==> config.mk <==
export PLATFORM = asap7
export DESIGN_NAME = pwm_multi
export DESIGN_NICKNAME = d
export VERILOG_FILES = /design/src/rtl/pwm_pkg.sv /design/src/rtl/pwm_timebase.sv /design/src/rtl/pwm_multi.sv
export SDC_FILE = /design/constraint.sdc
export NUM_CORES = 1
export LEC_CHECK = 0
export CAP_MARGIN = 25
export CELL_PAD_IN_SITES_DETAIL_PLACEMENT = 1
export CELL_PAD_IN_SITES_GLOBAL_PLACEMENT = 2
export CORE_MARGIN = 1
export CORE_UTILIZATION = 40
export CORNER = TC
export CTS_CLUSTER_DIAMETER = 15
export DETAILED_ROUTE_END_ITERATION = 10
export DONT_BUFFER_PORTS = 1
export PLACE_DENSITY_LB_ADDON = 0.05
export SLEW_MARGIN = 20
export SYNTH_ARGS = -nofsm -noshare
export SYNTH_HDL_FRONTEND = slang
export SYNTH_HIERARCHICAL = 1
export SYNTH_MINIMUM_KEEP_SIZE = 0
export SYNTH_SLANG_ARGS = --single-unit
==> constraint.sdc <==
# times in ps, capacitances in fF
create_clock -name clk -period 1070 [get_ports clk]
set_input_delay 0 -clock clk [delete_from_list [all_inputs] [get_ports clk]]
set_output_delay 0 -clock clk [all_outputs]
set_load 0.5 [all_outputs]
==> src/rtl/pwm_pkg.sv <==
`default_nettype none
// +------------------------------------------------------------------+
// | Module  : pwm_pkg                                                |
// | Brief   : Shared types and defaults for the multi-channel PWM.   |
// | Revision: 1.0 - initial release                                  |
// +------------------------------------------------------------------+
package pwm_pkg;

  typedef enum logic {
    PWM_EDGE   = 1'b0,
    PWM_CENTER = 1'b1
  } pwm_mode_e;

  typedef enum logic {
    DIR_UP   = 1'b0,
    DIR_DOWN = 1'b1
  } pwm_dir_e;

  localparam int unsigned C_CHANNELS_DEFAULT   = 4;
  localparam int unsigned C_WIDTH_DEFAULT      = 8;
  localparam int unsigned C_PRESCALE_W_DEFAULT = 16;

  // Duty array for the default build; the top derives its own from its parameters.
  typedef logic [C_CHANNELS_DEFAULT-1:0][C_WIDTH_DEFAULT-1:0] pwm_duty_t;

endpackage
`default_nettype wire

==> src/rtl/pwm_timebase.sv <==
`default_nettype none
// +------------------------------------------------------------------+
// | Module  : pwm_timebase                                           |
// | Brief   : Prescaler plus edge/center up-down counter with        |
// |           period-boundary detection.                             |
// | Revision: 1.0 - initial release                                  |
// +------------------------------------------------------------------+
module pwm_timebase
  import pwm_pkg::*;
#(
  parameter int WIDTH      = 8,
  parameter int PRESCALE_W = 16
) (
  input  logic                  clk,
  input  logic                  clr,
  input  logic                  i_en,
  input  logic [PRESCALE_W-1:0] i_prescale,
  input  logic [WIDTH-1:0]      i_period,
  input  pwm_mode_e             i_mode,
  output logic [WIDTH-1:0]      o_cnt,
  output logic                  o_boundary
);

  logic [PRESCALE_W-1:0] r_pre;
  logic [WIDTH-1:0]      r_cnt;
  pwm_dir_e              r_dir;

  logic                  w_tick;
  logic                  w_wrap;
  logic [WIDTH-1:0]      w_cnt_nxt;
  pwm_dir_e              w_dir_nxt;

  assign w_tick = i_en && (r_pre == i_prescale);

  // w_wrap marks the step that ends a period; the counter then restarts at 0 going up.
  always_comb begin
    w_cnt_nxt = r_cnt + 1'b1;
    w_dir_nxt = r_dir;
    w_wrap    = 1'b0;
    if (i_mode == PWM_EDGE) begin
      w_wrap    = (r_cnt >= i_period);
      w_dir_nxt = DIR_UP;
    end else if (r_dir == DIR_UP) begin
      if (r_cnt >= i_period) begin
        w_cnt_nxt = (i_period == '0) ? '0 : i_period - 1'b1;
        w_dir_nxt = DIR_DOWN;
        w_wrap    = (i_period <= WIDTH'(1));
      end
    end else begin
      w_cnt_nxt = r_cnt - 1'b1;
      w_wrap    = (r_cnt <= WIDTH'(1));
    end
  end

  assign o_boundary = w_tick && w_wrap;
  assign o_cnt      = r_cnt;

  always_ff @(posedge clk) begin
    if (clr) begin
      r_pre <= '0;
      r_cnt <= '0;
      r_dir <= DIR_UP;
    end else begin
      if (i_en) begin
        r_pre <= w_tick ? '0 : r_pre + 1'b1;
      end
      if (w_tick) begin
        if (w_wrap) begin
          r_cnt <= '0;
          r_dir <= DIR_UP;
        end else begin
          r_cnt <= w_cnt_nxt;
          r_dir <= w_dir_nxt;
        end
      end
    end
  end

endmodule
`default_nettype wire

==> src/rtl/pwm_multi.sv <==
`default_nettype none
// +------------------------------------------------------------------+
// | Module  : pwm_multi                                              |
// | Brief   : Multi-channel PWM with double-buffered period, mode    |
// |           and duty applied at period boundaries.                 |
// | Revision: 1.0 - initial release                                  |
// +------------------------------------------------------------------+
module pwm_multi
  import pwm_pkg::*;
#(
  parameter int CHANNELS   = C_CHANNELS_DEFAULT,
  parameter int WIDTH      = C_WIDTH_DEFAULT,
  parameter int PRESCALE_W = C_PRESCALE_W_DEFAULT
) (
  input  logic                            clk,
  input  logic                            clr,
  input  logic                            en,
  input  logic [PRESCALE_W-1:0]           prescale,
  input  logic [WIDTH-1:0]                period,
  input  logic                            mode,
  input  logic [CHANNELS-1:0][WIDTH-1:0]  duty,
  input  logic                            load,
  output logic [CHANNELS-1:0]             out,
  output logic                            period_done,
  output logic                            busy
);

  logic [WIDTH-1:0]                r_sh_period;
  pwm_mode_e                       r_sh_mode;
  logic [CHANNELS-1:0][WIDTH-1:0]  r_sh_duty;
  logic [WIDTH-1:0]                r_act_period;
  pwm_mode_e                       r_act_mode;
  logic [CHANNELS-1:0][WIDTH-1:0]  r_act_duty;

  logic [WIDTH-1:0]                w_cnt;
  logic                            w_boundary;
  logic [CHANNELS-1:0]             w_cmp;

  pwm_timebase #(
    .WIDTH      (WIDTH),
    .PRESCALE_W (PRESCALE_W)
  ) u_timebase (
    .clk        (clk),
    .clr        (clr),
    .i_en       (en),
    .i_prescale (prescale),
    .i_period   (r_act_period),
    .i_mode     (r_act_mode),
    .o_cnt      (w_cnt),
    .o_boundary (w_boundary)
  );

  // Shadow is kept in step with active on a coincident load so a later boundary cannot restore stale values.
  always_ff @(posedge clk) begin
    if (clr) begin
      r_sh_period  <= '0;
      r_sh_mode    <= PWM_EDGE;
      r_sh_duty    <= '0;
      r_act_period <= '0;
      r_act_mode   <= PWM_EDGE;
      r_act_duty   <= '0;
      busy         <= 1'b0;
      period_done  <= 1'b0;
    end else begin
      period_done <= w_boundary;
      if (w_boundary && load) begin
        r_act_period <= period;
        r_act_mode   <= pwm_mode_e'(mode);
        r_act_duty   <= duty;
        r_sh_period  <= period;
        r_sh_mode    <= pwm_mode_e'(mode);
        r_sh_duty    <= duty;
        busy         <= 1'b0;
      end else if (w_boundary) begin
        if (busy) begin
          r_act_period <= r_sh_period;
          r_act_mode   <= r_sh_mode;
          r_act_duty   <= r_sh_duty;
        end
        busy <= 1'b0;
      end else if (load) begin
        r_sh_period <= period;
        r_sh_mode   <= pwm_mode_e'(mode);
        r_sh_duty   <= duty;
        busy        <= 1'b1;
      end
    end
  end

  for (genvar i = 0; i < CHANNELS; i++) begin : g_ch
    assign w_cmp[i] = (r_act_duty[i] > w_cnt);
  end

  always_ff @(posedge clk) begin
    if (clr) begin
      out <= '0;
    end else begin
      out <= en ? w_cmp : '0;
    end
  end

endmodule
`default_nettype wire

==> asap7_excerpts/config.mk <==
# From asap7/config.mk (excerpt)
# A value set with ?= is a default, which the design's own settings replace.
export DONT_USE_CELLS          = *x1p*_ASAP7* *xp*_ASAP7*
export DONT_USE_CELLS          += SDF* ICG*
export IO_PLACER_H             ?= M4
export IO_PLACER_V             ?= M5
export PLACE_DENSITY ?= 0.60
export MIN_ROUTING_LAYER       ?= M2
export MIN_CLK_ROUTING_LAYER   ?= M4
export MAX_ROUTING_LAYER       ?= M7
==> asap7_excerpts/tech.lef <==
# From asap7/lef/asap7_tech_1x_201209.lef (excerpt)
LAYER M1
  TYPE ROUTING ;
  DIRECTION VERTICAL ;
  PITCH 0.036 ;
  WIDTH 0.018 ;
END M1
LAYER M2
  TYPE ROUTING ;
  DIRECTION HORIZONTAL ;
  WIDTH 0.018 ;
  PITCH 0.045 0.036 ;
END M2
LAYER M3
  TYPE ROUTING ;
  DIRECTION VERTICAL ;
  PITCH 0.036 ;
  WIDTH 0.018 ;
END M3
LAYER M4
  TYPE ROUTING ;
  DIRECTION HORIZONTAL ;
  PITCH 0.048 ;
  WIDTH 0.024 ;
END M4
LAYER M5
  TYPE ROUTING ;
  DIRECTION VERTICAL ;
  PITCH 0.048 ;
  WIDTH 0.024 ;
END M5
LAYER M6
  TYPE ROUTING ;
  DIRECTION HORIZONTAL ;
  PITCH 0.064 ;
  WIDTH 0.032 ;
END M6
LAYER M7
  TYPE ROUTING ;
  DIRECTION VERTICAL ;
  PITCH 0.064 ;
  WIDTH 0.032 ;
  TYPE ROUTING ;
  DIRECTION VERTICAL ;
END M7
# From asap7/lef/asap7sc7p5t_28_R_1x_220121a.lef (excerpt)
SITE asap7sc7p5t
  CLASS CORE ;
  SIZE 0.054 BY 0.270 ;
END asap7sc7p5t
==> asap7_excerpts/setRC.tcl <==
# From asap7/setRC.tcl (excerpt)
# Resistance in kohm and capacitance in fF, per um of wire. Final timing uses extracted values instead.
set_layer_rc -layer M2 -resistance 4.62311E-02 -capacitance 1.84542E-01
set_layer_rc -layer M3 -resistance 3.63251E-02 -capacitance 1.53955E-01
set_layer_rc -layer M4 -resistance 2.03083E-02 -capacitance 1.89434E-01
set_layer_rc -layer M5 -resistance 1.93005E-02 -capacitance 1.71593E-01
set_layer_rc -layer M6 -resistance 1.18619E-02 -capacitance 1.76146E-01
set_layer_rc -layer M7 -resistance 1.25311E-02 -capacitance 1.47030E-01
set_wire_rc -signal -resistance 3.23151E-02 -capacitance 1.73323E-01
set_wire_rc -clock -resistance 5.13971E-02 -capacitance 1.44549E-01
==> asap7_excerpts/cells.lib <==
/* Parts of the Liberty data used for synthesis and timing (excerpt, values as in the source). It
   holds, for a selection of cell families, the type with the most instances after synthesis of the
   first run. Some cells of the worst setup path after synthesis of the first run are included.
   Delay tables are given for some arcs of that path, cut to the rows and columns near its slews and
   loads. Where several tables fit an arc's edges, the slowest sets its delay; tables that set no
   delay on this path are left out. All files have the units and conditions of the first. Other
   cells, attributes and tables are omitted. */
/* asap7/lib/NLDM/asap7sc7p5t_AO_RVT_TT_nldm_211120.lib.gz */
library (asap7sc7p5t_AO_RVT_TT_nldm_211120) {
  delay_model : table_lookup;
  capacitive_load_unit (1,ff);
  leakage_power_unit : "1pW";
  time_unit : "1ps";
  voltage_unit : "1V";
  input_threshold_pct_fall : 50;
  input_threshold_pct_rise : 50;
  nom_temperature : 25;
  nom_voltage : 0.7;
  output_threshold_pct_fall : 50;
  output_threshold_pct_rise : 50;
  slew_lower_threshold_pct_fall : 10;
  slew_lower_threshold_pct_rise : 10;
  slew_upper_threshold_pct_fall : 90;
  slew_upper_threshold_pct_rise : 90;
  operating_conditions (PVT_0P7V_25C) {
    process : 1;
    temperature : 25;
    voltage : 0.7;
  }
  lu_table_template (delay_template_7x7_x1) {
    variable_1 : input_net_transition;
    variable_2 : total_output_net_capacitance;
  }
  cell (AO22x1_ASAP7_75t_R) {
    area : 0.13122;
    pin (Y) {
      direction : output;
      function : "(A1 * A2) + (B1 * B2)";
      timing () {
        related_pin : "B2";
        timing_sense : positive_unate;
        timing_type : combinational;
        when : "(!A1 * A2 * B1)";
        cell_rise (delay_template_7x7_x1) {
          index_1 ("40, 80, 160");
          index_2 ("1.44, 2.88, 5.76");
          values ( \
            "33.9196, 40.3092, 52.0595", \
            "40.9144, 47.3937, 59.2818", \
            "50.4368, 57.069, 68.9486" \
          );
        }
      }
    }
    pin (A1) {
      direction : input;
      capacitance : 0.373286;
      rise_capacitance : 0.373286;
      fall_capacitance : 0.372736;
    }
    pin (A2) {
      direction : input;
      capacitance : 0.408576;
      rise_capacitance : 0.404259;
      fall_capacitance : 0.408576;
    }
    pin (B1) {
      direction : input;
      capacitance : 0.396932;
      rise_capacitance : 0.396932;
      fall_capacitance : 0.391589;
    }
    pin (B2) {
      direction : input;
      capacitance : 0.423442;
      rise_capacitance : 0.423442;
      fall_capacitance : 0.423239;
    }
  }
}
/* asap7/lib/NLDM/asap7sc7p5t_INVBUF_RVT_TT_nldm_220122.lib.gz */
library (asap7sc7p5t_INVBUF_RVT_TT_nldm_211120) {
  lu_table_template (delay_template_7x7_x1) {
    variable_1 : input_net_transition;
    variable_2 : total_output_net_capacitance;
  }
  cell (BUFx6f_ASAP7_75t_R) {
    area : 0.1458;
    pin (Y) {
      direction : output;
      function : "A";
      timing () {
        related_pin : "A";
        timing_sense : positive_unate;
        timing_type : combinational;
        cell_fall (delay_template_7x7_x1) {
          index_1 ("10, 20");
          index_2 ("5.76, 11.52");
          values ( \
            "19.9362, 23.7036", \
            "23.4789, 27.2467" \
          );
        }
      }
    }
    pin (A) {
      direction : input;
      capacitance : 1.20287;
      rise_capacitance : 1.20169;
      fall_capacitance : 1.20287;
    }
  }
  cell (INVx1_ASAP7_75t_R) {
    area : 0.04374;
    leakage_power () {
      value : 51.1588;
    }
    pin (Y) {
      direction : output;
      function : "!A";
    }
    pin (A) {
      direction : input;
      capacitance : 0.619928;
      rise_capacitance : 0.619928;
      fall_capacitance : 0.619647;
    }
  }
}
/* asap7/lib/NLDM/asap7sc7p5t_OA_RVT_TT_nldm_211120.lib.gz */
library (asap7sc7p5t_OA_RVT_TT_nldm_211120) {
  lu_table_template (delay_template_7x7_x1) {
    variable_1 : input_net_transition;
    variable_2 : total_output_net_capacitance;
  }
  cell (OA211x2_ASAP7_75t_R) {
    area : 0.11664;
    leakage_power () {
      value : 158.446;
    }
    pin (Y) {
      direction : output;
      function : "(A1 * B * C) + (A2 * B * C)";
    }
    pin (A1) {
      direction : input;
      capacitance : 0.488092;
      rise_capacitance : 0.483123;
      fall_capacitance : 0.488092;
    }
    pin (A2) {
      direction : input;
      capacitance : 0.516908;
      rise_capacitance : 0.516651;
      fall_capacitance : 0.516908;
    }
    pin (B) {
      direction : input;
      capacitance : 0.393812;
      rise_capacitance : 0.393812;
      fall_capacitance : 0.387549;
    }
    pin (C) {
      direction : input;
      capacitance : 0.404454;
      rise_capacitance : 0.404454;
      fall_capacitance : 0.395856;
    }
  }
  cell (OAI21x1_ASAP7_75t_R) {
    area : 0.11664;
    pin (Y) {
      direction : output;
      function : "(!A1 * !A2) + (!B)";
      timing () {
        related_pin : "A1";
        timing_sense : negative_unate;
        timing_type : combinational;
        cell_rise (delay_template_7x7_x1) {
          index_1 ("20, 40");
          index_2 ("1.44, 2.88, 5.76");
          values ( \
            "18.023, 23.7343, 34.8714", \
            "23.4895, 30.292, 41.7025" \
          );
        }
      }
    }
    pin (A1) {
      direction : input;
      capacitance : 1.1124;
      rise_capacitance : 1.1124;
      fall_capacitance : 1.09705;
    }
    pin (A2) {
      direction : input;
      capacitance : 0.952497;
      rise_capacitance : 0.952497;
      fall_capacitance : 0.952422;
    }
    pin (B) {
      direction : input;
      capacitance : 1.25069;
      rise_capacitance : 1.24855;
      fall_capacitance : 1.25069;
    }
  }
}
/* asap7/lib/NLDM/asap7sc7p5t_SEQ_RVT_TT_nldm_220123.lib */
library (asap7sc7p5t_SEQ_RVT_TT_nldm_220123) {
  cell (DFFHQNx1_ASAP7_75t_R) {
    area : 0.2916;
    leakage_power () {
      value : 229.737;
    }
    pin (QN) {
      direction : output;
      function : "IQN";
    }
    pin (CLK) {
      direction : input;
      capacitance : 0.474736;
      rise_capacitance : 0.474467;
      fall_capacitance : 0.474736;
    }
    pin (D) {
      direction : input;
      capacitance : 0.558822;
      rise_capacitance : 0.558822;
      fall_capacitance : 0.555706;
    }
    ff (IQN,IQNN) {
      clocked_on : "CLK";
      next_state : "!D";
    }
  }
}
/* asap7/lib/NLDM/asap7sc7p5t_SIMPLE_RVT_TT_nldm_211120.lib.gz */
library (asap7sc7p5t_SIMPLE_RVT_TT_nldm_211120) {
  lu_table_template (delay_template_7x7_x1) {
    variable_1 : input_net_transition;
    variable_2 : total_output_net_capacitance;
  }
  cell (NAND2x1_ASAP7_75t_R) {
    area : 0.08748;
    leakage_power () {
      value : 91.2355;
    }
    pin (Y) {
      direction : output;
      function : "(!A) + (!B)";
    }
    pin (A) {
      direction : input;
      capacitance : 0.990183;
      rise_capacitance : 0.990183;
      fall_capacitance : 0.953971;
    }
    pin (B) {
      direction : input;
      capacitance : 0.990331;
      rise_capacitance : 0.988843;
      fall_capacitance : 0.990331;
    }
  }
  cell (XNOR2x2_ASAP7_75t_R) {
    area : 0.16038;
    pin (Y) {
      direction : output;
      function : "(A * B) + (!A * !B)";
      timing () {
        related_pin : "A";
        timing_sense : negative_unate;
        timing_type : combinational;
        when : "!B";
        cell_fall (delay_template_7x7_x1) {
          index_1 ("20, 40, 80");
          index_2 ("1.44, 2.88, 5.76");
          values ( \
            "38.5392, 42.1549, 48.0828", \
            "43.2003, 46.8208, 52.7563", \
            "49.7252, 53.332, 59.2533" \
          );
        }
      }
    }
    pin (A) {
      direction : input;
      capacitance : 0.972655;
      rise_capacitance : 0.968393;
      fall_capacitance : 0.972655;
    }
    pin (B) {
      direction : input;
      capacitance : 0.940348;
      rise_capacitance : 0.940348;
      fall_capacitance : 0.83577;
    }
  }
}
* After elaboration in Yosys (flattened, before gate mapping)
Index checks and enable logic that the tools add are counted.
Word-level totals: register bits after elaboration 113, latch bits 0, RAM bits 0, ROM bits 0, bits of input ports 61, output and inout port bits 6, word-level logic and storage cells 74, memories kept 0
Cells by class: add/subtract/negate cells 4, $mul 0, divide/modulo/power cells 0, $lt $le $gt $ge 7, eq/ne operators 2, shift-type cells 0, mux-type cells 31, bitwise gates (word level) 1, reduce and logical (&&, ||, !) cells 11
Operators with widths (number):
- 32-bit two-way mux | 6
- 8-bit two-way mux | 11
- 8-bit greater-than comparator | 4
- 16-bit by 1-bit adder with 16-bit output (second input constant) | 1
- 16-bit equality test | 1
- 8-bit by 1-bit <= comparator with 1-bit output (second input constant) | 2
- 16-bit two-way mux | 1
- 8-bit by 1-bit subtractor with 8-bit output (second input constant) | 2
- 1-bit two-way mux | 13
- 8-bit by 1-bit adder with 8-bit output (second input constant) | 1
- 8-bit greater-or-equal comparator | 1
- 8-bit zero test | 1
- 2-bit nonzero test | 3
- 2-bit AND reduction | 2
- 1-bit logical AND | 3
- 3-bit OR reduction | 1
- 2-bit by 1-bit inequality test with 1-bit output (second input constant) | 1
- 2-bit OR reduction | 1
- 1-bit NOT | 1

* Longest topological paths before layout
Gate-level depths: netlist of the first run.
depth in word-level cells 8, depth in mapped cells 14, mapped depth without buffers 11

* Hierarchy
The synthesis of the first run kept the hierarchy.
Modules (own cells, without submodules):
- pwm_multi | instances 1, cells an instance 480, area an instance 65.377 µm², seq. area each 25.661 µm²
- pwm_timebase | instances 1, cells an instance 257, area an instance 31.551 µm², seq. area each 7.290 µm²

* Least setup slack after synthesis of the first run
Ideal clock, no wire load.
path kind reg2reg, from register u_timebase.r_cnt[7] (netlist: u_timebase/o_cnt[7]), to register r_act_duty[13] (netlist name), setup time 20.1 ps, arrival 435.7 ps, required time 1049.9 ps, setup slack 614.1 ps, cell stages (with the launch flop) 13, path buffers 2, clock period less this slack 455.9 ps, cell sequence DFFHQNx1 > XNOR2x2 > OR3x1 > OR3x1 > OAI21x1 > AO22x1 > AND5x1 > INVx1 > AO21x1 > BUFx6f > BUFx3 > NAND2x1 > OA211x2
Between the ends: word-level cells in the longest chain between the ends 8, elaborated cells between the ends (all ways) 11, classes of those cells order compare: 2; mux: 4; reduce/logical: 5
Ends and longest elaborated chain:
- from (decl) | RTL line pwm_timebase.sv:25 | logic [WIDTH-1:0] r_cnt;
- from (signal assigned) | RTL line pwm_timebase.sv:72 | r_cnt <= w_cnt_nxt;
- 8-bit greater-or-equal comparator | RTL line pwm_timebase.sv:41, pwm_timebase.sv:44
- 1-bit two-way mux | RTL line pwm_timebase.sv:44 | if (r_cnt >= i_period) begin
- 1-bit two-way mux | RTL line pwm_timebase.sv:43 | end else if (r_dir == DIR_UP) begin
- 1-bit two-way mux * | RTL line pwm_timebase.sv:40 | if (i_mode == PWM_EDGE) begin
- 1-bit logical AND * | RTL line pwm_timebase.sv:55 | assign o_boundary = w_tick && w_wrap;
- named net w_boundary | RTL line pwm_multi.sv:36 | logic w_boundary;
- 1-bit logical AND | RTL line pwm_multi.sv:66 | if (w_boundary && load) begin
- 2-bit nonzero test (no source line)
- 2-bit AND reduction (no source line)
- to (signal assigned) | RTL line pwm_multi.sv:69 | r_act_duty <= duty;
- to (signal assigned) | RTL line pwm_multi.sv:78 | r_act_duty <= r_sh_duty;
- to (decl) | RTL line pwm_multi.sv:33 | logic [CHANNELS-1:0][WIDTH-1:0] r_act_duty;
The timed path passes the listed nets; every way through them passes the cells marked *. A chain may end at the register's enable or synchronous reset.

* Worst setup path after layout of the first run
from register u_timebase.r_cnt[0] (netlist: u_timebase/o_cnt[0]), to register r_act_duty[15] (netlist name)
The elaborated chain is that of the path after synthesis.

* Cells and area after synthesis of the first run, for the excerpt's cell types
Instances and area:
- DFFHQNx1 | number 113, area of all instances 32.951 µm²
- NAND2x1 | number 71, area of all instances 6.211 µm²
- INVx1 | number 67, area of all instances 2.931 µm²
- OA211x2 | number 54, area of all instances 6.299 µm²
- XNOR2x2 | number 19, area of all instances 3.047 µm²
- AO22x1 | number 11, area of all instances 1.443 µm²
- OAI21x1 | number 11, area of all instances 1.283 µm²
- BUFx6f | number 2, area of all instances 0.292 µm²
- types not in the excerpt (29) | number 389, area of all instances 42.472 µm²
- total | number 737, area of all instances 96.928 µm²

* Worst setup path after synthesis of the first run, arc by arc
Ideal clock, no wire load.
Launch: path kind reg2reg, clock arrival at the launching flip-flop 0.0 ps
Arc by arc:
- DFFHQNx1 | arc CLK -> QN, edges rise -> rise, input transition 0.0 ps, load capacitance 4.76 fF, cell delay 66.7 ps, arrival at the output 66.7 ps
- XNOR2x2 | arc A -> Y, edges rise -> fall, input transition 52.6 ps, load capacitance 0.59 fF, cell delay 43.1 ps, arrival at the output 109.8 ps
- OR3x1 | arc A -> Y, edges fall -> fall, input transition 9.7 ps, load capacitance 2.24 fF, cell delay 33.6 ps, arrival at the output 143.4 ps
- OR3x1 | arc A -> Y, edges fall -> fall, input transition 22.0 ps, load capacitance 2.65 fF, cell delay 38.8 ps, arrival at the output 182.2 ps
- OAI21x1 | arc A1 -> Y, edges fall -> rise, input transition 24.7 ps, load capacitance 3.96 fF, cell delay 29.5 ps, arrival at the output 211.6 ps
- AO22x1 | arc B2 -> Y, edges rise -> rise, input transition 43.1 ps, load capacitance 2.18 fF, cell delay 37.8 ps, arrival at the output 249.4 ps
- AND5x1 | arc E -> Y, edges rise -> rise, input transition 25.2 ps, load capacitance 2.66 fF, cell delay 51.2 ps, arrival at the output 300.6 ps
- INVx1 | arc A -> Y, edges rise -> fall, input transition 33.1 ps, load capacitance 0.96 fF, cell delay 13.5 ps, arrival at the output 314.2 ps
- AO21x1 | arc B -> Y, edges fall -> fall, input transition 14.5 ps, load capacitance 1.74 fF, cell delay 27.4 ps, arrival at the output 341.5 ps
- BUFx6f | arc A -> Y, edges fall -> fall, input transition 16.5 ps, load capacitance 7.45 fF, cell delay 23.3 ps, arrival at the output 364.8 ps
- BUFx3 | arc A -> Y, edges fall -> fall, input transition 13.2 ps, load capacitance 9.90 fF, cell delay 30.3 ps, arrival at the output 395.1 ps
- NAND2x1 | arc B -> Y, edges fall -> rise, input transition 26.5 ps, load capacitance 0.39 fF, cell delay 13.0 ps, arrival at the output 408.1 ps
- OA211x2 | arc B -> Y, edges rise -> rise, input transition 18.4 ps, load capacitance 0.56 fF, cell delay 27.6 ps, arrival at the output 435.7 ps
At the end point: arrival 435.7 ps, required time 1049.9 ps, setup slack 614.1 ps

==> metrics, run 1 <==
outcome complete, no violations; setup TNS 0 ps; leakage power 0.117 µW; Mapped Avg Cell Area 0.132 µm²; PortBufs 0; Die H 17.6 µm; master of the slowest instance on the critical path DFFHQNx1_ASAP7_75t_R; worst IR drop on VDD 1150 µV; CTS tree built; Clk pin slew, worst setup/hold paths 15 ps; vias in the first global route 7106; first-pass GRT wire length 3.59 mm; Horiz. Die Dim 17.6 µm; FFs w/ async S/R, synth 0%; number of nets in the synthesized netlist 798; antenna fix cells 0; maximum cell stage delay along the critical path 86 ps; area growth from synthesis to layout 23.2%; count of TritonRoute iterations in the first routing pass 3; Top FF cell, synth DFFHQNx1_ASAP7_75t_R; antenna-violating nets left 0; DRC viols 0; maximum fanout along the worst path 74; count of warnings emitted by yosys 33; vias per cell 7.07; count of pins over their slew limit 0; cell occurring most often along the worst timing path OA211x2_ASAP7_75t_R; flops & latches, synth 113; Final min period 564 ps; Largest delay share family, worst path compound AO/OA/AOI/OAI gates; number of nets at the end of the flow 999; most frequent cells in the layout 236 x BUFx2_ASAP7_75t_R, 113 x DFFHQNx1_ASAP7_75t_R, 71 x NAND2x1_ASAP7_75t_R; number of failing hold endpoints at the final stage 0; final cell utilization of the core 50.1%; TritonCTS buffer count 17; number of placement rows 57; number of distinct library cell variants in the gate-level netlist after synthesis 37; Crit Path Category flop to flop; Floorplan Core Area 239 µm²; Worst Setup Slack post-DPL 517 ps; Worst Max-Slew Pin Slew 235 ps; share of cells above drive strength 1 46.8%; HPWL after detailed placement 1.51 mm; pwr/cell area 2810 nW/µm²; data arrival time of the critical path 631 ps; pin count of the biggest net entering global routing 75; most common library cell in the layout ignoring fill and taps BUFx2_ASAP7_75t_R; Post-Layout Inst Area 119 µm²; fraction of the cycle the final worst path needs 52.7%; maximum clock insertion buffer count 2; full die area 309 µm²; routed length per instance 2.27 µm; Clock H-tree levels 4; total number of vias 7518; number of design-rule violations left by the first detailed-router iteration 134; dominant combinational cell family by area after synthesis compound AO/OA/AOI/OAI gates; Worst EP required 1137 ps; CP Launch Type flop; share of synthesized area occupied by flip-flops and latches 34.0%; Ports 67; global placer's final weighted congestion 0.550; post-synthesis share of cell area spent on and, or, nand and nor gates 18.4%; Post CTS Setup Buffer Count 0; clock tree root driver cell BUFx4_ASAP7_75t_R; worst-path cell chain OA211x2, OA22x2, MAJx2, OAI21x1, AO22x1, AND5x1, INVx1, AO21x2, BUFx3, NAND2x1, OA211x2; Overall Global Routing Usage 9.09%; Final Skew 6.43 ps; Worst Path Buf+Inv 2; clock tree sinks 113; total grt overflow 0; FMAX 1770 MHz; Post-Syn Area 96.9 µm²; Final WS setup 506 ps; synthesized-area fraction occupied by xor and xnor cells 7.16%; number of instances in the synthesized netlist 737; clock latency reported for the late side of the worst-skew pair 84 ps; category of the worst setup path capture point flop; Cell Area, Placed 95.6 µm²; Initial Util 40.6%; complex-gate fraction of the synthesized area 31.4%; unrepaired setup endpoints after global routing false; number of max-cap violations 0; endpoints failing setup 0; worst hold path type input pin to flop; worst slew margin relative to its limit 26.4%; final WL 2.42 mm; post-synthesis share of cell area spent on full adders, half adders and majority gates 0.812%
final cells by class:
cell class / instances / area (µm²)
fillers: 1626 / 119
well taps: 114 / 3.32
multi-input cells: 498 / 56.1
clock buffers: 22 / 5.09
flip-flops and latches: 113 / 33.0
clock inverters: 9 / 1.36
inverters: 68 / 2.99
repair buffers: 240 / 17.6
layer usage:
layer  up-vias  routed length, µm  track usage, %
M2        4176               1030            21.7
M3         290               1190            18.0
M7           -                  0               0
M6           0                  0               0
M1        3013                  -               -
M5           0                 47            1.85
M4          39                150            2.59
report_power, final:
group	switching (µW)	internal (µW)	leakage, µW
sequential	2.38	129	0.0251
clock	62.7	106	0.00897
combinational	15.8	19.6	0.0833
path summary, 6_finish.rpt:
| kind | depth (start not counted) | slack (ps) | start | endpoint |
|---|---|---|---|---|
| hold / removal | 7 | 5 | duty[13] | r_sh_duty[13] |
| setup / recovery | 11 | 506 | u_timebase/o_cnt[0] | r_act_duty[15] |
| setup reg to reg | 11 | 506 | u_timebase/o_cnt[0] | r_act_duty[15] |
| hold reg to reg | 1 | 68 | u_timebase/r_pre[10] | u_timebase/r_pre[10] |
per-stage QoR:
| stage | hold slack (ps) | std cells | power (µW) |
|---|---|---|---|
| 2_1_floorplan | 6.27 | 737 | 153 |
| 3_3_place_gp | 3.32 | 796 | 151 |
| 3_5_place_dp | 3.98 | 796 | 152 |
| 4_1_cts | -66.8 | 995 | 332 |
| 5_1_grt | 1.33 | 1064 | 343 |
| 6_report | 5.25 | 1064 | 336 |
registers in the layout, summed over array words and instances, names as in the netlist, 4 cells and up:
| signal | cells |
|---|---|
| u_timebase/o_cnt | 8 |
| r_sh_duty | 32 |
| r_sh_period | 8 |
| r_act_duty | 32 |
| r_act_period | 8 |
| u_timebase/r_pre | 16 |
| out | 4 |
worst reg2reg max path, stage by stage, from the launching register on:
cell and delay, ps:
DFFHQNx1_ASAP7_75t_R 86, OA211x2_ASAP7_75t_R 61, OA22x2_ASAP7_75t_R 28, MAJx2_ASAP7_75t_R 33, OAI21x1_ASAP7_75t_R 32, AO22x1_ASAP7_75t_R 42
AND5x1_ASAP7_75t_R 56, INVx1_ASAP7_75t_R 17, AO21x2_ASAP7_75t_R 27, BUFx3_ASAP7_75t_R 64, NAND2x1_ASAP7_75t_R 70, OA211x2_ASAP7_75t_R 33
timing repair:
item	CTS	global route
endpoints found under the setup margin	0	0
hold buffers	168	69
hold endpoints to repair	113	56
kinds of logic (layout without fill, tap and decap cells):
| kind of cell | count (synthesis) | in the layout |
|---|---|---|
| adder cells (fa/ha/maj) | 6 | 6 |
| XOR/XNOR | 43 | 43 |
| AND/OR/NAND/NOR | 197 | 197 |
| buffers and inverters | 126 | 339 |
| flip-flops | 113 | 113 |
| AO/OA/AOI/OAI | 252 | 252 |
cells in the mapped netlist, types with 2 or more instances:
library cell / instances / share of area (%)
DFFHQNx1_ASAP7_75t_R: 113 / 34
NAND2x1_ASAP7_75t_R: 71 / 6.4
INVx1_ASAP7_75t_R: 67 / 3.0
OA211x2_ASAP7_75t_R: 54 / 6.5
AOI21x1_ASAP7_75t_R: 42 / 5.1
AO21x1_ASAP7_75t_R: 41 / 3.7
AOI22x1_ASAP7_75t_R: 41 / 6.2
BUFx2_ASAP7_75t_R: 37 / 2.8
AND2x2_ASAP7_75t_R: 32 / 2.9
OR3x1_ASAP7_75t_R: 23 / 2.1
XOR2x2_ASAP7_75t_R: 21 / 3.5
OA21x2_ASAP7_75t_R: 19 / 2.0
XNOR2x2_ASAP7_75t_R: 19 / 3.1
BUFx3_ASAP7_75t_R: 15 / 1.4
AND3x1_ASAP7_75t_R: 14 / 1.3
NOR2x1_ASAP7_75t_R: 13 / 1.2
OR2x2_ASAP7_75t_R: 13 / 1.2
AO22x1_ASAP7_75t_R: 11 / 1.5
OAI21x1_ASAP7_75t_R: 11 / 1.3
AND5x1_ASAP7_75t_R: 10 / 1.2
AO221x1_ASAP7_75t_R: 9 / 1.4
OAI22x1_ASAP7_75t_R: 9 / 1.4
OR4x1_ASAP7_75t_R: 9 / 0.95
AND4x1_ASAP7_75t_R: 8 / 0.84
AOI211x1_ASAP7_75t_R: 6 / 1.1
MAJx2_ASAP7_75t_R: 6 / 0.81
OA22x2_ASAP7_75t_R: 6 / 0.90
BUFx4f_ASAP7_75t_R: 3 / 0.36
OR5x1_ASAP7_75t_R: 3 / 0.36
XNOR2x1_ASAP7_75t_R: 3 / 0.54
BUFx6f_ASAP7_75t_R: 2 / 0.30
Power figures use the tool's default switching activity.
==> run 2: changes to the inputs <==
--- a/config.mk
+++ b/config.mk
@@ -9,7 +9,7 @@
 export CELL_PAD_IN_SITES_DETAIL_PLACEMENT = 1
 export CELL_PAD_IN_SITES_GLOBAL_PLACEMENT = 2
 export CORE_MARGIN = 1
-export CORE_UTILIZATION = 40
+export CORE_UTILIZATION = 38
 export CORNER = TC
 export CTS_CLUSTER_DIAMETER = 15
 export DETAILED_ROUTE_END_ITERATION = 10
==> constraint.sdc (replaced) <==
# times in ps, capacitances in fF
create_clock -name clk -period 470 [get_ports clk]
set_input_delay 0 -clock clk [delete_from_list [all_inputs] [get_ports clk]]
set_output_delay 0 -clock clk [all_outputs]
set_load 0.5 [all_outputs]
==> run 2 against run 1 <==
Against the previous run:
- clock skew up 0.065 ps
- final cell count up 1.9%
- die area up 4.7%
- combinational power up 130%
- sequential power up 130%
- clock-buffer cell count up 3
- routed wire length up 3.2%
- register-to-register slack worse by 490 ps
- clock power up 150%
- critical endpoint is now r_act_duty[23]
- largest cell class unchanged
- highest routed layer unchanged
==> metrics, run 2 (synthesized netlist as in run 1, its figures left out) <==
registers with the highest flip-flop counts r_act_duty: 32 flops, r_sh_duty: 32 flops, u_timebase/r_pre: 16 flops; fraction of the cycle the final worst path needs 95.7% (+43 points); unrepaired setup endpoints after global routing false; worst hold path startpoint load; Worst Max-Slew Pin Slew 208 ps (-27.7 ps); worst hold path type input pin to flop; Critical R2R Launch r_act_period[7]; data arrival time of the critical path 518 ps (-113 ps); routed length per instance 2.30 µm (+1.3%); clock tree root driver cell BUFx4_ASAP7_75t_R; HPWL after detailed placement 1.58 mm (+4.8%); number of failing hold endpoints at the final stage 0 (unchanged); first-pass GRT wire length 3.68 mm (+2.6%); final cell utilization of the core 48.8% (-1.3 points); most common library cell in the layout ignoring fill and taps BUFx2_ASAP7_75t_R; area growth from synthesis to layout 25.6%; global placer's final weighted congestion 0.549 (-0.18%); worst reg2reg endpoint r_act_duty[23]; Final Skew 6.50 ps (+0.0649 ps); clock latency reported for the late side of the worst-skew pair 84 ps (about the same); Hold Path Depth 4 (-3); leakage power 0.123 µW (+5.0%); antenna-violating nets left 0 (unchanged); GR M2 Demand/Resource 20.9% (-0.85 points); vias per cell 7.20 (+2.0%); Final WS setup 20.4 ps (-485 ps); endpoints failing setup 0 (unchanged); Die H 18.0 µm (+2.3%); Final min period 450 ps (-115 ps); CTS tree built; Initial Util 38.9% (-1.8 points); clock tree sinks 113 (unchanged); category of the worst setup path capture point flop; Endpoint, Worst Hold r_sh_period[5]; pwr/cell area 6520 nW/µm² (+130%); outcome complete, no violations; number of nets at the end of the flow 1017 (+1.8%); Ports 67 (unchanged); maximum fanout along the worst path 40 (-46%); setup TNS 0 ps (unchanged); Clock H-tree levels 4 (unchanged); number of max-cap violations 0 (unchanged); Worst EP required 539 ps (-598 ps); count of pins over their slew limit 0 (unchanged); full die area 323 µm² (+4.7%); Floorplan Core Area 249 µm² (+4.6%); Crit Path Category flop to flop; number of placement rows 58 (+1.8%); layout filler cell count 1656 (+1.8%); Overall Global Routing Usage 8.82% (-0.27 points); most frequent cells in the layout 231 x BUFx2_ASAP7_75t_R, 113 x DFFHQNx1_ASAP7_75t_R, 71 x NAND2x1_ASAP7_75t_R; Post CTS Setup Buffer Count 0 (unchanged); count of TritonRoute iterations in the first routing pass 3 (unchanged); FMAX 2220 MHz (+26%); logic depth of the worst register-to-register path 12 (+1); worst slew margin relative to its limit 35.1% (+8.7 points); pin count of the biggest net entering global routing 69 (-8.0%); global routing's busiest layer M2; antenna fix cells 0 (unchanged); total grt overflow 0 (unchanged); worst-case register-to-register setup slack 20 ps (-485 ps); TritonCTS buffer count 17 (unchanged); PortBufs 0 (unchanged); share of cells above drive strength 1 48.0% (+1.2 points); CP Launch Type flop; M4 track demand over resource 2.86% (+0.27 points); vias in the first global route 7163 (+0.80%); worst IR drop on VDD 2350 µV (+100%); number of design-rule violations left by the first detailed-router iteration 106 (-21%); final WL 2.49 mm (+3.2%); Clk pin slew, worst setup/hold paths 17 ps (+2 ps); Horiz. Die Dim 18.0 µm (+2.3%); global-route M3 utilization 17.5% (-0.51 points); DRC viols 0 (unchanged); maximum clock insertion buffer count 2 (unchanged); total number of vias 7810 (+3.9%); Worst Setup Slack post-DPL 12.3 ps (-505 ps)
## run 2: cell types whose count changed in the layout (fill, tap and decap cells not counted), sizes merged
cell	change
BUF	+21
INV	-2
CKINVDC	-1
## run 2: final cells by class
cell class / instances / area [µm²] / share of cell area (%)
clock buffer: 25 / 5.99 / 4.92
clock inverter: 6 / 0.729 / 0.599
inverter: 68 / 3.00 / 2.47
multi-input combinational: 498 / 56.3 / 46.2
sequential: 113 / 33.0 / 27.1
tap: 116 / 3.38 / 2.78
timing repair buffer: 258 / 19.5 / 16.0
## run 2: metal layers
metal  vias up  routed length, µm
M1        3049                  -
M4          41                156
M7           -                  0
M3         303               1250
M6           0                  0
M5           0                 41
M2        4417               1050
## run 2: worst max path at each step
| stage | from | to | slack (ps) |
|---|---|---|---|
| final | r_act_period[7] | r_act_duty[23] | 20 |
| after CTS | r_act_period[7] | r_act_duty[23] | 12 |
| after detailed placement | r_act_period[7] | r_act_duty[23] | 12 |
| after global routing | r_act_period[5] | r_act_duty[23] | 7 |
| after floorplan | u_timebase/o_cnt[7] | r_act_duty[13] | 14 |
| after global placement | r_act_period[7] | r_act_duty[17] | 22 |
## run 2: per-stage QoR
stage / cell area [µm²] / instances / hold WS, ps / total power [µW]
2_1_floorplan: 96.9 / 737 / 6.27 / 348
3_3_place_gp: 97.8 / 821 / 2.92 / 344
3_5_place_dp: 97.8 / 821 / 3.85 / 345
4_1_cts: 117 / 1024 / -35.8 / 787
5_1_grt: 122 / 1084 / 0.0764 / 811
6_report: 122 / 1084 / 0.490 / 794
## run 2: what timing repair did
item | CTS | global route
hold endpoints to repair | 113 | 52
endpoints found under the setup margin | 0 | 31
hold buffers | 172 | 60
## run 2: worst max-delay path, cell delays in order, from the launching register on
cell,delay [ps]
DFFHQNx1_ASAP7_75t_R,54
INVx2_ASAP7_75t_R,17
XNOR2x2_ASAP7_75t_R,36
OR3x1_ASAP7_75t_R,35
OR3x1_ASAP7_75t_R,41
OAI21x1_ASAP7_75t_R,20
AO22x1_ASAP7_75t_R,37
AND5x2_ASAP7_75t_R,51
INVx1_ASAP7_75t_R,15
AO21x2_ASAP7_75t_R,31
BUFx10_ASAP7_75t_R,34
NAND2x1_ASAP7_75t_R,20
OA211x2_ASAP7_75t_R,29
## run 2: power breakdown
part	internal, µW	switching [µW]	total (µW)	leakage [µW]
logic	44.1	35.8	80.0	0.0884
registers	294	5.45	299	0.0251
clock network	277	138	415	0.00979
total	615	179	794	0.123
==> run 3: changes to the inputs <==
--- a/config.mk
+++ b/config.mk
@@ -9,7 +9,7 @@
 export CELL_PAD_IN_SITES_DETAIL_PLACEMENT = 1
 export CELL_PAD_IN_SITES_GLOBAL_PLACEMENT = 2
 export CORE_MARGIN = 1
-export CORE_UTILIZATION = 38
+export CORE_UTILIZATION = 40
 export CORNER = TC
 export CTS_CLUSTER_DIAMETER = 15
 export DETAILED_ROUTE_END_ITERATION = 10
==> constraint.sdc (replaced) <==
# times in ps, capacitances in fF
create_clock -name clk -period 570 [get_ports clk]
set_input_delay 0 -clock clk [delete_from_list [all_inputs] [get_ports clk]]
set_output_delay 0 -clock clk [all_outputs]
set_load 0.5 [all_outputs]
==> run 3 against run 2 <==
Against the previous run:
- first-iteration DRC count down 10%
- clock skew down 0.35 ps
- setup slack better by 30 ps
- die area down 4.5%
- routed wire length up 1.0%
- clock power down 23%
- register-to-register slack better by 30 ps
- core utilization up 2.2 points
- clock-buffer cell count down 4
- non-clock buffer count up 4
- largest power group unchanged
==> metrics, run 3 (synthesized netlist as in run 1, its figures left out) <==
Initial Util 40.6% (+1.8 points); Crit Path Category flop to flop; FMAX 1930 MHz (-13%); worst-case register-to-register setup slack 51 ps (+30 ps); worst hold path startpoint duty[6]; data arrival time of the critical path 589 ps (+71 ps); CTS Hold Bufs 169 (-1.7%); CTS tree built; routed length per instance 2.32 µm (+0.76%); M2 Wirelength 1.06 mm (+0.67%); Horiz. Die Dim 17.6 µm (-2.3%); clock tree root driver cell BUFx4_ASAP7_75t_R; Final Skew 6.15 ps (-0.345 ps); share of cells above drive strength 1 48.1% (+0.061 points); setup TNS 0 ps (unchanged); Worst Max-Slew Pin Slew 215 ps (+6.97 ps); DRC viols 0 (unchanged); most frequent cells in the layout 247 x BUFx2_ASAP7_75t_R, 113 x DFFHQNx1_ASAP7_75t_R, 71 x NAND2x1_ASAP7_75t_R; CP Launch Type flop; worst-path cell chain XNOR2x2, OR3x1, OR3x1, OAI21x1, AO22x1, AND5x1, NAND2x1, BUFx6f, AOI22x1, OA211x2; antenna fix cells 0 (unchanged); worst IR drop on VDD 1690 µV (-28%); Hold Path Depth 5 (+1); layout filler cell count 1608 (-2.9%); pin count of the biggest net entering global routing 66 (-4.3%); number of failing hold endpoints at the final stage 0 (unchanged); FF/Latch Area 33.0 µm² (unchanged); Final WS setup 50.5 ps (+30.2 ps); number of placement rows 57 (-1.7%); outcome complete, no violations; Clock H-tree levels 4 (unchanged); clock latency reported for the late side of the worst-skew pair 86 ps (+2 ps); Worst EP required 639 ps (+101 ps); worst reg2reg endpoint r_act_duty[18]; Ports 67 (unchanged); number of max-cap violations 0 (unchanged); clock tree sinks 113 (unchanged); Clk pin slew, worst setup/hold paths 16 ps (about the same); maximum fanout along the worst path 15 (-63%); antenna-violating nets left 0 (unchanged); Overall Global Routing Usage 9.30% (+0.48 points); fraction of the cycle the final worst path needs 91.1% (-4.5 points); master of the slowest instance on the critical path DFFHQNx1_ASAP7_75t_R; first-pass GRT wire length 3.65 mm (-0.84%); leakage power 0.121 µW (-1.7%); logic depth of the worst register-to-register path 10 (-2); vias per cell 7.16 (-0.68%); Worst Setup Slack post-DPL 58.2 ps (+45.8 ps); Endpoint, Worst Hold r_act_duty[6]; total number of vias 7778 (-0.41%); final WL 2.52 mm (+1.0%); area growth from synthesis to layout 25.6% (about the same); Critical R2R Launch u_timebase/o_cnt[7]; worst hold path type input pin to flop; number of design-rule violations left by the first detailed-router iteration 95 (-10%); vias in the first global route 7269 (+1.5%); unrepaired setup endpoints after global routing false; registers with the highest flip-flop counts r_act_duty: 32 flops, r_sh_duty: 32 flops, u_timebase/r_pre: 16 flops; global placer's final weighted congestion 0.562 (+2.3%); most common library cell in the layout ignoring fill and taps BUFx2_ASAP7_75t_R; maximum clock insertion buffer count 2 (unchanged); routed length on M4 159 µm (+1.9%); count of TritonRoute iterations in the first routing pass 4 (+1); area occupied by multi-input gates 56.1 µm² (-0.31%); number of nets at the end of the flow 1021 (+0.39%); maximum cell stage delay along the critical path 75 ps (+21 ps); endpoints failing setup 0 (unchanged); full die area 309 µm² (-4.5%); cell occurring most often along the worst timing path OR3x1_ASAP7_75t_R; total grt overflow 0 (unchanged); HPWL after detailed placement 1.54 mm (-2.3%); Final min period 519 ps (+69.8 ps); Post CTS Setup Buffer Count 0 (unchanged); Floorplan Core Area 239 µm² (-4.4%); count of pins over their slew limit 0 (unchanged); Die H 17.6 µm (-2.3%); category of the worst setup path capture point flop; worst slew margin relative to its limit 32.9% (-2.2 points); PortBufs 0 (unchanged); pwr/cell area 5190 nW/µm² (-20%); M3 wire len 1.26 mm (+1.4%); TritonCTS buffer count 17 (unchanged)
## run 3: cell count changes in the layout (fill, tap and decap cells not counted), sizes merged
cell / previous run / this run
CKINVDC: 1 / 4
INV: 73 / 75
## run 3: worst max-delay path, delay by kind of cell, from the launching register on
kind | cells | cell delay, ps
AO/OA/AOI/OAI | 4 | 129
XOR/XNOR | 1 | 45
buffers and inverters | 1 | 48
flip-flops | 1 | 75
AND/OR/NAND/NOR | 4 | 199
## run 3: through the flow
| step | util [%] | total power, µW | instances | area (µm²) | hold slack (ps) |
|---|---|---|---|---|---|
| floorplan | - | 287 | 737 | 96.9 | 6.27 |
| global placement | 40.6 | 284 | 808 | 96.8 | 2.59 |
| detailed placement | 40.6 | 285 | 808 | 96.8 | 2.73 |
| CTS | 48.7 | 623 | 1009 | 116 | -37.5 |
| global route | 51.1 | 645 | 1087 | 122 | 1.13 |
| finish | 51.1 | 632 | 1087 | 122 | 5.69 |
## run 3: layer usage
layer | up-vias | part of all wire [%] | global-route usage [%]
M7 | - | 0 | 0
M6 | 0 | 0 | 0
M5 | 0 | 1.6 | 1.81
M4 | 47 | 6.3 | 3.26
M3 | 295 | 50 | 18.7
M2 | 4376 | 42 | 21.4
M1 | 3060 | - | -
## run 3: power by group
group          leakage, µW  internal, µW  total (µW)  switching [µW]
clock              0.00884           190         318             128
combinational       0.0872          37.6        68.1            30.4
sequential          0.0251           242         246            4.54
## run 3: final cells by class
type,count,share of cell area [%]
Clock inverter,11,1.70
Clock buffer,21,3.90
Timing Repair Buffer,262,16.1
Sequential cell,113,27.1
Multi-Input combinational cell,498,46.1
Tap cell,114,2.73
Inverter,68,2.45
## run 3: worst max-delay path by stage
| stage | start | end | slack [ps] | cells past startpoint |
|---|---|---|---|---|
| CTS | u_timebase/o_cnt[7] | r_act_period[0] | 56 | 11 |
| global placement | r_act_period[7] | r_act_period[1] | 65 | 12 |
| detailed placement | u_timebase/o_cnt[7] | r_act_period[0] | 58 | 11 |
| global route | r_act_period[7] | r_act_duty[19] | 34 | 12 |
| floorplan | u_timebase/o_cnt[7] | r_act_duty[13] | 114 | 12 |
| finish | u_timebase/o_cnt[7] | r_act_duty[18] | 51 | 10 |
